[src/rtl/shift_mult_ctrl_pkg.sv]
// Shared types and constants for the shift/normalise/shift-add multiplier controller.
package shift_mult_ctrl_pkg;

   typedef enum logic [2:0] {
      IDLE  = 3'd0,
      LOAD1 = 3'd1,
      NORM1 = 3'd2,
      LOAD2 = 3'd3,
      NORM2 = 3'd4,
      MUL   = 3'd5,
      DONE  = 3'd6,
      DRAIN = 3'd7
   } state_e;

   localparam int ITER_COUNT         = 16;
   localparam int NORM_LIMIT_DEFAULT = 8;

endpackage

[src/rtl/norm_step_counter.sv]
// Normalisation step counter: synchronous clear, increment, and limit compare.
module norm_step_counter #(
   parameter int LIMIT = 8,
   parameter int W     = 4
) (
   input  logic clk,
   input  logic rst,
   input  logic clr_i,
   input  logic inc_i,
   output logic at_limit_o
);

   logic [W-1:0] count_q, count_d;

   always_comb begin
      count_d = count_q;
      if (clr_i) begin
         count_d = '0;
      end else if (inc_i) begin
         count_d = count_q + 1'b1;
      end
   end

   // NOTE: state registers use non-blocking assignments so every flop samples pre-edge values.
   always_ff @(posedge clk or posedge rst) begin
      if (rst) begin
         count_q <= '0;
      end else begin
         count_q <= count_d;
      end
   end

   assign at_limit_o = (count_q == W'(LIMIT));

endmodule

[src/rtl/shift_mult_ctrl.sv]
// Sequencer for the shift/normalise/shift-add multiplier datapath.
// Define SHIFT_MULT_CTRL_ABORT_EN to add the abort input and the DRAIN state.
module shift_mult_ctrl
   import shift_mult_ctrl_pkg::*;
#(
   parameter int N_EFFECTIVE = 8,
   parameter int NORM_LIMIT  = NORM_LIMIT_DEFAULT,
   parameter int LIM_W       = $clog2(NORM_LIMIT + 1)
) (
   input  logic clk,
   input  logic rst,
`ifdef SHIFT_MULT_CTRL_ABORT_EN
   input  logic abort,
`endif
   input  logic start,
   input  logic half1,
   input  logic half2,
   input  logic co2,
   input  logic co1,
   input  logic lsb2,
   output logic ld1,
   output logic ld2,
   output logic shr1,
   output logic shr2,
   output logic cnt1,
   output logic cnt2,
   output logic busy,
   output logic done,
   output logic zero
);

   if (2 * N_EFFECTIVE != ITER_COUNT) begin : g_width_check
      $error("shift_mult_ctrl: 2*N_EFFECTIVE must equal ITER_COUNT");
   end

   state_e state_q, state_d;
   logic   zero_q, zero_d;
   logic   step_clr, step_inc, step_at_limit;
   logic   abort_req;

`ifdef SHIFT_MULT_CTRL_ABORT_EN
   assign abort_req = abort;
`else
   assign abort_req = 1'b0;
`endif

   norm_step_counter #(
      .LIMIT (NORM_LIMIT),
      .W     (LIM_W)
   ) u_step (
      .clk        (clk),
      .rst        (rst),
      .clr_i      (step_clr),
      .inc_i      (step_inc),
      .at_limit_o (step_at_limit)
   );

   // NOTE: every output of this block gets a default first, so no path can infer a latch.
   always_comb begin
      state_d  = state_q;
      zero_d   = zero_q;
      step_clr = 1'b0;
      step_inc = 1'b0;
      ld1      = 1'b0;
      ld2      = 1'b0;
      shr1     = 1'b0;
      shr2     = 1'b0;
      cnt1     = 1'b0;
      cnt2     = 1'b0;

      unique case (state_q)
         IDLE: begin
            if (start) begin
               state_d = LOAD1;
               zero_d  = 1'b0;
            end
         end
         LOAD1: begin
            ld1      = 1'b1;
            step_clr = 1'b1;
            state_d  = abort_req ? IDLE : NORM1;
         end
         NORM1: begin
            if (abort_req) begin
               state_d = IDLE;
            end else if (half1) begin
               state_d = LOAD2;
            end else if (co2 || step_at_limit) begin
               zero_d  = 1'b1;
               state_d = DONE;
            end else begin
               shr1     = 1'b1;
               step_inc = 1'b1;
            end
         end
         LOAD2: begin
            ld2      = 1'b1;
            step_clr = 1'b1;
            state_d  = abort_req ? IDLE : NORM2;
         end
         NORM2: begin
            if (abort_req) begin
               state_d = IDLE;
            end else if (half2) begin
               state_d = MUL;
            end else if (step_at_limit) begin
               zero_d  = 1'b1;
               state_d = DONE;
            end else begin
               shr2     = 1'b1;
               step_inc = 1'b1;
            end
         end
         MUL: begin
            // The iteration in progress always completes, even when aborting.
            cnt1 = 1'b1;
            shr2 = 1'b1;
            cnt2 = lsb2;
            if (co1) begin
               state_d = abort_req ? IDLE : DONE;
            end
`ifdef SHIFT_MULT_CTRL_ABORT_EN
            else if (abort_req) begin
               state_d = DRAIN;
            end
`endif
         end
         DONE: begin
            state_d = IDLE;
         end
`ifdef SHIFT_MULT_CTRL_ABORT_EN
         DRAIN: begin
            cnt1 = 1'b1;
            if (co1) begin
               state_d = IDLE;
            end
         end
`endif
         default: begin
            state_d = IDLE;
         end
      endcase
   end

   always_ff @(posedge clk or posedge rst) begin
      if (rst) begin
         state_q <= IDLE;
         zero_q  <= 1'b0;
      end else begin
         state_q <= state_d;
         zero_q  <= zero_d;
      end
   end

   assign busy = (state_q != IDLE);
   assign done = (state_q == DONE);
   assign zero = zero_q;

endmodule

[config.mk]
export PLATFORM = ihp-sg13g2
export DESIGN_NAME = shift_mult_ctrl
export DESIGN_NICKNAME = d
export VERILOG_FILES = /design/src/rtl/shift_mult_ctrl_pkg.sv /design/src/rtl/norm_step_counter.sv /design/src/rtl/shift_mult_ctrl.sv
export SDC_FILE = /design/constraint.sdc
export NUM_CORES = 1
export LEC_CHECK = 0
export BUFFER_PORTS_ARGS = -buffer_cell sg13g2_buf_2
export CAP_MARGIN = 20
export CORE_UTILIZATION = 25
export DETAILED_ROUTE_END_ITERATION = 6
export PLACE_DENSITY = 0.46
export SLEW_MARGIN = 20
export SYNTH_ARGS = -nofsm -noshare
export SYNTH_HDL_FRONTEND = slang
export SYNTH_SLANG_ARGS = --single-unit
[constraint.sdc]
create_clock -name clk -period 1 [get_ports clk]
set_input_delay 0.1 -clock clk [delete_from_list [all_inputs] [get_ports clk]]
set_output_delay 0.1 -clock clk [all_outputs]
set_load 0.05 [all_outputs]
==> flow_summary.toml, run 1 <==
[status]
status = "finished, violations left"
violations = "setup timing"

[synthesis]
syn_nets = 82
ys_seq_area_share_pct = 36.8
yosys.area.top_type = "dfrbpq_1"
synth_comb_area_leader = "simple AND/OR/NAND/NOR gates"
muxShareOfSynthArea_pct = 3.58
synthCells = 74
synth_area_leaders = "dfrbpq_1 37%, o21ai_1 8.5%, nor2_1 6.8%, buf_16 4.3%, nand2_1 3.4%"
synth_xor_xnor_area_share_pct = 4.09
synthSimpleGateAreaFrac_pct = 31.2
ys_types = 28
ys_ff_latch = 8
synth_area_um2 = 1070
avgSynthCellArea_um2 = 14.4
synth_compound_gate_area_share_pct = 13.6
yosys_warnings = 1
synth_top_area_share_pct = 36.8

[power_and_ir_drop]
power_density_nw_per_um2 = 1230
leakage_nw = 164
ir_drop_mv = 6.35

[global_route]
grt_pass1_vias = 650
grt_usage_pct = 3.70
grt_max_degree = 9
grt_pass1_wl_mm = 3.94
antenna_found_initial = 0
overflow = 0

[floorplan]
core_um2 = 3920
die_h_um = 100
initial_core_util_pct = 27.2
taps = 0
design.die.area_um2 = 10100
rows = 16
io_pins = 17
die_x_um = 100

[setup_path]
setup.worst_path.start = "u_step.count_q[3]"
crit_path_max_fanout = 4
end_kind = "output pin"
worst-r2r-setup-slack_ps = 40
path_class = "reg -> out"
worstPathArrival_ps = 920
cp.required_ps = 900
r2r_start = "u_step.count_q[3]"
cp-start-kind = "flip-flop"

[clock_network]
hold_buffers = 0
clk_pin_slew_ps = 60
tritoncts = "built"
clock_path_buffers = 2
htreeDepth = 1
cts-buffers-inserted = 3
cts.sinks = 8
cts_root_buf = "buf_2"
insertion_delay_ps = 160

[drt]
vias_per_cell = 5.67
wl_mm = 2.37
drtAntennaViolNets = 0
drc = 0
wire_per_inst_um = 21.7
drtPass1Iterations = 4
drt_iter0_drc = 70
vias = 618

[timing]
rsz0062_at_grt = "yes"
drv_fanout = 0
slew_viol_final = 0
maxSlewHeadroom_pct = 91.1
final.setup.worst_slack_ps = -21.6
fin_crit_ps = 1020
setup_violations = 2
skew_ps = 8.12
hold_viol = 0
min_period_over_period_pct = 102
tightest_slew_ps = 223
fmax_mhz = 979

[hold_path]
worstHoldStart = "start"
hold_path.class = "in -> reg"

[final_layout]
num_antenna_cells = 0
postLayoutCoreUtil_pct = 35.3
nNetsFinal = 119
fillers = 272
layout-drive-gt1-share_pct = 33.9
stdcell_area_um2 = 1380
final_cells = 109
area_growth_syn_to_layout_pct = 30.0

[placement]
port_buffers = 16
placed_cell_area_um2 = 1240
routabilityCongestion = 0.489
dpl.cell_count = 97
hpwl_mm = 1.78
place_ws_ps = 43.2

[flow_run]
maxCapViolCount = 0
-- synthesized netlist by cell type --
cell type,count
nand3_1,3
nor4_1,1
nor2_1,10
buf_1,1
nor3_1,1
nor2b_1,3
a22oi_1,3
nand2b_1,4
mux2_2,1
buf_16,1
mux2_1,1
a21o_1,1
nor2b_2,1
and2_1,2
nor4_2,1
nand2_1,5
inv_4,1
nand2b_2,1
nor3_2,1
or2_1,2
xnor2_1,2
o21ai_1,10
inv_1,6
xor2_1,1
a21oi_1,1
inv_8,1
nand4_1,1
dfrbpq_1,8
-- where the power goes --
group	switching (W)	total [W]	internal, W
registers	0.0000974	0.000705	0.000607
logic	0.000508	0.000871	0.000363
clock network	0.0000732	0.000133	0.0000594
-- cells by family after synthesis --
group	Yosys count
AO/OA/AOI/OAI	15
XOR/XNOR	3
buffers and inverters	10
flip-flops	8
multiplexers	2
AND/OR/NAND/NOR	36
-- flip-flops by register name, indices dropped and copies added (netlist names) --
name	flops
zero	1
u_step.count_q	4
state_q	3
-- per-layer routing --
| layer | vias up | wire, um | GRT usage (%) | part of all wire [%] |
|---|---|---|---|---|
| Metal2 | 276 | 1150 | 9.06 | 48 |
| Metal5 | - | 0 | 0 | 0 |
| Metal1 | 321 | - | - | - |
| Metal3 | 21 | 1100 | 5.92 | 46 |
| Metal4 | 0 | 120 | 0.249 | 5.1 |
-- critical path, stage by stage (launching register included) --
cell,delay [ps]
dfrbpq_2,200
inv_4,30
nor4_2,220
nor2_1,70
o21ai_1,100
inv_1,50
buf_4,100
-- stage by stage --
stage / power, W / hold WS (ps) / TNS, ps
2_1_floorplan: 0.00134 / 253 / -63.6
3_3_place_gp: 0.00151 / 296 / 0
3_5_place_dp: 0.00150 / 291 / 0
4_1_cts: 0.00167 / 162 / -12.9
5_1_grt: 0.00184 / 201 / -284
6_report: 0.00171 / 181 / -29.3
-- area by class of cell --
type | instances | area [um^2] | share of cell area (%)
Clock buffer | 3 | 27.2 | 1.97
Timing Repair Buffer | 34 | 312 | 22.5
Sequential cell | 8 | 401 | 29.0
Multi-Input combinational cell | 56 | 577 | 41.7
Inverter | 8 | 67.1 | 4.85
-- placed cells by master, fill, tap and decap left out, types with 3 or more instances in the layout --
cell      synthesis  final
nand3_1           3      3
nand2b_1          4      4
buf_1             1     17
a22oi_1           3      3
dfrbpq_2          0      5
nand2_1           5      5
nor2_1           10      9
dfrbpq_1          8      3
inv_1             6      5
nor2b_1           3      3
o21ai_1          10     10
buf_2             0     17
-- what timing repair did --
action / 4_1_cts / 5_1_grt
pin swaps: 3 / 7
endpoints found under the setup margin: 5 / 10
gates resized for setup: 10 / 4
setup buffers: 3 / 8
hold endpoints to repair: 0 / 0
-- path summary, 6_finish.rpt --
check                                  end  cells past startpoint
worst max-delay path                  shr2                      6
worst max register to register        zero                      6
worst min register to register        zero                      2
max in group asynchronous             zero                      2
worst min-delay path            state_q[0]                      3
min in group asynchronous       state_q[2]                      2
Power figures use the tool's default switching activity.
==> run 2, diff against run 1 <==
--- a/config.mk
+++ b/config.mk
@@ -7,6 +7,7 @@
 export LEC_CHECK = 0
 export BUFFER_PORTS_ARGS = -buffer_cell sg13g2_buf_2
 export CAP_MARGIN = 20
+export CORE_MARGIN = 25
 export CORE_UTILIZATION = 25
 export DETAILED_ROUTE_END_ITERATION = 6
 export PLACE_DENSITY = 0.46
==> run 2 against run 1 <==
Compared with the run above: the flow now finishes without violations; critical path depth shrank 1; routed wire length down 0.76%; core utilization fell by 0.37 points; sequential share of layout area is 0.31 points higher; worst setup slack improved by 46 ps; flip-flop and latch count did not move; global-route usage shrank 1.1 points.
==> flow_summary.toml, run 2 (same netlist as run 1, synthesis figures left out) <==
[drt]
wire_per_inst_um = 22.4
vias_per_cell = 5.52
drt_iter0_drc = 27
wl_mm = 2.35
drc = 0
drtAntennaViolNets = 0
drtPass1Iterations = 4
vias = 580

[timing]
fin_crit_ps = 976
maxSlewHeadroom_pct = 91.1
fmax_mhz = 1030
rsz0062_at_grt = "yes"
hold_viol = 0
skew_ps = 1.20
drv_fanout = 0
tightest_slew_ps = 224
final.setup.worst_slack_ps = 24.4
setup_violations = 0
fin_setup_tns_ps = 0
slew_viol_final = 0
min_period_over_period_pct = 97.6

[setup_path]
cp.required_ps = 900
path_class = "reg -> out"
worstPathArrival_ps = 880
end_kind = "output pin"
crit_path_max_fanout = 4
worstReg2RegEnd = "zero"
slowest_stage = "nor4_2"
cp.buffers_inverters = 2
reg2reg_depth = 5
cp-start-kind = "flip-flop"
worst-r2r-setup-slack_ps = 70
crit_path_cell_trace = "nor4_2, nor2_1, o21ai_1, inv_1, buf_4"
r2r_start = "u_step.count_q[2]"
cp_top_family = "simple AND/OR/NAND/NOR gates"
setup.worst_path.start = "u_step.count_q[2]"
max_stage_delay_ps = 210

[power_and_ir_drop]
ir_drop_mv = 6.54
power_density_nw_per_um2 = 1240
leakage_nw = 163
power_w = 0.00170

[placement]
routabilityCongestion = 0.477
place_ws_ps = 43.0
hpwl_mm = 1.93
port_buffers = 16

[clock_network]
clock_path_buffers = 2
cts_root_buf = "buf_2"
cts-buffers-inserted = 3
cts.sinks = 8
hold_buffers = 0
clk_pin_slew_ps = 50
insertion_delay_ps = 150
tritoncts = "built"
htreeDepth = 1

[final_layout]
nNetsFinal = 115
layout_common_cells = "16 x buf_2, 13 x buf_1, 10 x o21ai_1"
largest_register = "u_step.count_q"
postLayoutCoreUtil_pct = 35.0
area_growth_syn_to_layout_pct = 28.6
layout-drive-gt1-share_pct = 36.2
num_antenna_cells = 0
largest_register_ffs = 4
mostFrequentLayoutCell = "buf_2"

[hold_path]
worstHoldStart = "start"
holdPathStages = 3
hold_path.class = "in -> reg"
hold_end = "state_q[0]"

[global_route]
grt_usage_pct = 2.59
antenna_found_initial = 0
overflow = 0
grt_pass1_wl_mm = 3.90
grt_pass1_vias = 681
grt_max_degree = 9

[floorplan]
initial_core_util_pct = 27.2
die_h_um = 115
taps = 0
io_pins = 17
core_um2 = 3920
die_x_um = 115
rows = 16
design.die.area_um2 = 13300

[flow_run]
maxCapViolCount = 0

[status]
status = "finished clean"
## run 2: changes by cell type in the layout (fill, tap and decap cells not counted), sizes merged
cell and delta:
buf -4
## run 2: tightest hold or removal path: stages
cell and delay, ps:
buf_2 60, a22oi_1 80, o21ai_1 70
## run 2: metal layers
layer / track usage (%) / wire length [um] / vias up
Metal5: 0 / 7 / -
Metal4: 0 / 4 / 2
Metal3: 4.84 / 1170 / 4
Metal2: 5.55 / 1160 / 258
Metal1: - / - / 316
## run 2: area by class of cell
| cell class | count | area [um^2] |
|---|---|---|
| Fill cell | 280 | 2550 |
| Multi-Input combinational cell | 56 | 581 |
| Sequential cell | 8 | 401 |
| Timing Repair Buffer | 30 | 298 |
| Inverter | 8 | 63.5 |
| Clock buffer | 3 | 27.2 |
## run 2: what timing repair did
item,in CTS,in global routing
pin swaps,3,3
endpoints found under the setup margin,3,9
gates cloned,0,0
resized for setup,8,5
setup buffers,4,1
## run 2: through the flow
stage | cell area (um^2) | hold WS [ps] | instances
after global routing | 1370 | 207 | 105
after CTS | 1350 | 190 | 105
after floorplan | 1080 | 253 | 74
after detailed placement | 1260 | 294 | 98
final | 1370 | 199 | 105
after global placement | 1260 | 295 | 98
## run 2: where the power goes
part,internal (W),switching (W)
Combinational,0.000372,0.000504
Clock,0.0000592,0.0000652
Sequential,0.000606,0.0000967
Total,0.00104,0.000665
## run 2: worst max path at each step
stage	endpoint	slack, ps	cells after the start
after floorplan	state_q[1]	-60	4
after global placement	u_step.count_q[3]	50	5
after detailed placement	u_step.count_q[3]	40	5
after CTS	shr1	-20	5
after global routing	shr2	-60	5
final	shr2	20	5
==> run 3, diff against run 2 <==
--- a/config.mk
+++ b/config.mk
@@ -5,6 +5,7 @@
 export SDC_FILE = /design/constraint.sdc
 export NUM_CORES = 1
 export LEC_CHECK = 0
+export ABC_AREA = 1
 export BUFFER_PORTS_ARGS = -buffer_cell sg13g2_buf_2
 export CAP_MARGIN = 20
 export CORE_MARGIN = 25
==> run 3 against run 2 <==
Compared with the run above: flip-flop and latch count did not move; count of clock-buffer cells in the layout rose by 1; die area rose by 2.0%; combinational power rose by 19%; worst hold slack got worse by 37 ps; via count rose by 26%; register-to-register slack got worse by 50 ps.
==> flow_summary.toml, run 3 <==
[clock_network]
tritoncts = "built"
cts.sinks = 8
insertion_delay_ps = 150
htreeDepth = 1
cts-buffers-inserted = 3
clock_path_buffers = 2
cts_root_buf = "buf_2"
hold_buffers = 0
clk_pin_slew_ps = 50

[setup_path]
reg2reg_depth = 7
slowest_stage = "dfrbpq_2"
worstPathArrival_ps = 1010
r2r_start = "state_q[2]"
path_depth = 7
setup.worst_path.start = "state_q[2]"
critical_path.most_common_cell = "nand3_1"
cp-start-kind = "flip-flop"
cp.buffers_inverters = 1
worst-r2r-setup-slack_ps = 20
worstReg2RegEnd = "state_q[1]"
max_stage_delay_ps = 240
path_class = "reg -> reg"
cp.required_ps = 1040
crit_end = "state_q[1]"
end_kind = "flip-flop"
cp_top_family = "simple AND/OR/NAND/NOR gates"
crit_path_max_fanout = 8
crit_path_cell_trace = "nand3_1, nor2_2, nand2_2, buf_8, nor2b_2, nand3_1, nand2_1"

[timing]
maxSlewHeadroom_pct = 90.8
slew_viol_final = 0
hold_ws_ps = 162
fmax_mhz = 1020
fin_crit_ps = 980
rsz0062_at_grt = "yes"
setup_violations = 0
tightest_slew_ps = 229
skew_ps = 3.79
drv_fanout = 0
final.setup.worst_slack_ps = 20.3
min_period_over_period_pct = 98.0
hold_viol = 0

[power_and_ir_drop]
power_density_nw_per_um2 = 1170
ir_drop_mv = 8.83
clock_power_share_pct = 7.6
p_int_w = 0.00107
power_w = 0.00186
seqPwrFrac_pct = 36.6
leakage_nw = 170
p_sw_w = 0.000787
p_sw_share_pct = 42.4
power_frac_comb_pct = 55.8

[final_layout]
num_antenna_cells = 0
largest_register = "u_step.count_q"
postLayoutCoreUtil_pct = 37.6
fillers = 302
layout-drive-gt1-share_pct = 36.8
largest_register_ffs = 4
layout_common_cells = "20 x nand2_1, 20 x buf_1, 16 x nand3_1"
area_growth_syn_to_layout_pct = 43.9
final_cells = 136
nNetsFinal = 145

[floorplan]
die_h_um = 116
core_um2 = 4230
rows = 17
initial_core_util_pct = 26.1
io_pins = 17
taps = 0
die_x_um = 116
design.die.area_um2 = 13600

[drt]
vias_per_cell = 5.35
wl_metal2_mm = 1.63
vias = 728
drt_iter0_drc = 57
wl_metal3_mm = 1.14
drtAntennaViolNets = 0
drtPass1Iterations = 4
wire_per_inst_um = 20.6
metal4RoutedLength_um = 32
wl_mm = 2.80
drc = 0

[synthesis]
avgSynthCellArea_um2 = 11.7
synth_xor_xnor_area_share_pct = 2.63
ys_seq_area_share_pct = 35.5
synth_area_um2 = 1100
ys.flop_type = "dfrbpq_1"
muxShareOfSynthArea_pct = 0
synth_top_area_share_pct = 35.5
synth_compound_gate_area_share_pct = 1.64
synth_common_cells = "22 x nand2_1, 18 x nor2_1, 16 x nand3_1, 11 x inv_1, 8 x dfrbpq_1"
syn_nets = 102
synth.most_common_cell = "nand2_1"
ys_ff_latch = 8
ys_types = 18
synthSimpleGateAreaFrac_pct = 51.5
yosys_warnings = 1
yosys.area.top_type = "dfrbpq_1"
synthCells = 94
synth_area_leaders = "dfrbpq_1 36%, nand2_1 14%, nand3_1 13%, nor2_1 12%, inv_1 5.4%"
synth_comb_area_leader = "simple AND/OR/NAND/NOR gates"

[hold_path]
hold_path.class = "in -> reg"

[global_route]
grt_pass1_vias = 724
antenna_found_initial = 0
grt_pass1_wl_mm = 4.13
overflow = 0
grt_usage_pct = 2.77
grt_max_degree = 9

[placement]
dpl.cell_count = 114
place_ws_ps = 23.5
port_buffers = 16
hpwl_mm = 2.08
routabilityCongestion = 0.456

[status]
status = "finished clean"

[flow_run]
maxCapViolCount = 0
==> run 3: cell count changes after synthesis, moves of 3 or more <==
cell / change
inv_1: +5
nand2b_1: -4
nand2_2: +3
o21ai_1: -10
a22oi_1: -3
nand2_1: +17
nor2_1: +8
nand3_1: +13
==> run 3: how the worst min path moves through the flow <==
stage | cells after the start | slack (ps) | to | from
3_3_place_gp | 2 | 280 | zero | zero
2_1_floorplan | 3 | 240 | state_q[0] | co1
3_5_place_dp | 2 | 290 | zero | zero
4_1_cts | 4 | 160 | state_q[0] | co1
5_1_grt | 4 | 170 | state_q[0] | co1
6_report | 4 | 160 | state_q[0] | co1
==> run 3: area by class of cell <==
type	instances	area, um^2	area share, %
Clock buffer	4	34.5	2.17
Inverter	14	98.0	6.17
Multi-Input combinational cell	72	670	42.2
Sequential cell	8	401	25.3
Timing Repair Buffer	38	385	24.2
==> run 3: layer usage <==
layer	vias up	GRT usage, %	part of all wire, %
Metal5	-	0	0
Metal4	0	0	1.1
Metal3	10	4.45	41
Metal2	327	6.90	58
Metal1	391	-	-
==> run 3: kinds of logic (layout without fill, tap and decap cells) <==
| group | count (synthesis) | count (layout) |
|---|---|---|
| xor+xnor | 2 | 2 |
| simple gates | 68 | 68 |
| buf+inv | 14 | 56 |
| flops | 8 | 8 |
| compound gates | 2 | 2 |
==> run 3: timing repair <==
action / CTS / global route
setup buffers: 7 / 13
endpoints found under the setup margin: 4 / 15
cloned: 0 / 0
pin swaps: 3 / 14
gates resized for setup: 7 / 13
==> run 3: per-stage QoR <==
step | cell area, um^2 | setup TNS, ps
2_1_floorplan | 1130 | -297
3_3_place_gp | 1300 | 0
3_5_place_dp | 1300 | 0
4_1_cts | 1440 | -2.43
5_1_grt | 1590 | -462
6_report | 1590 | 0
==> run 3: power by group through the flow <==
stage	Sequential, W	Combinational [W]	Clock [W]
floorplan	0.000699	0.000584	0
global placement	0.000686	0.000836	0
detailed placement	0.000687	0.000829	0
CTS	0.000675	0.000905	0.000144
global route	0.000690	0.00114	0.000164
finish	0.000680	0.00104	0.000141
==> run 3: worst register-to-register path, stage delays in order (launching register included) <==
cell      delay, ps
dfrbpq_2        240
nand3_1         140
nor2_2          100
nand2_2          80
buf_8           100
nor2b_2         100
nand3_1          40
nand2_1          50
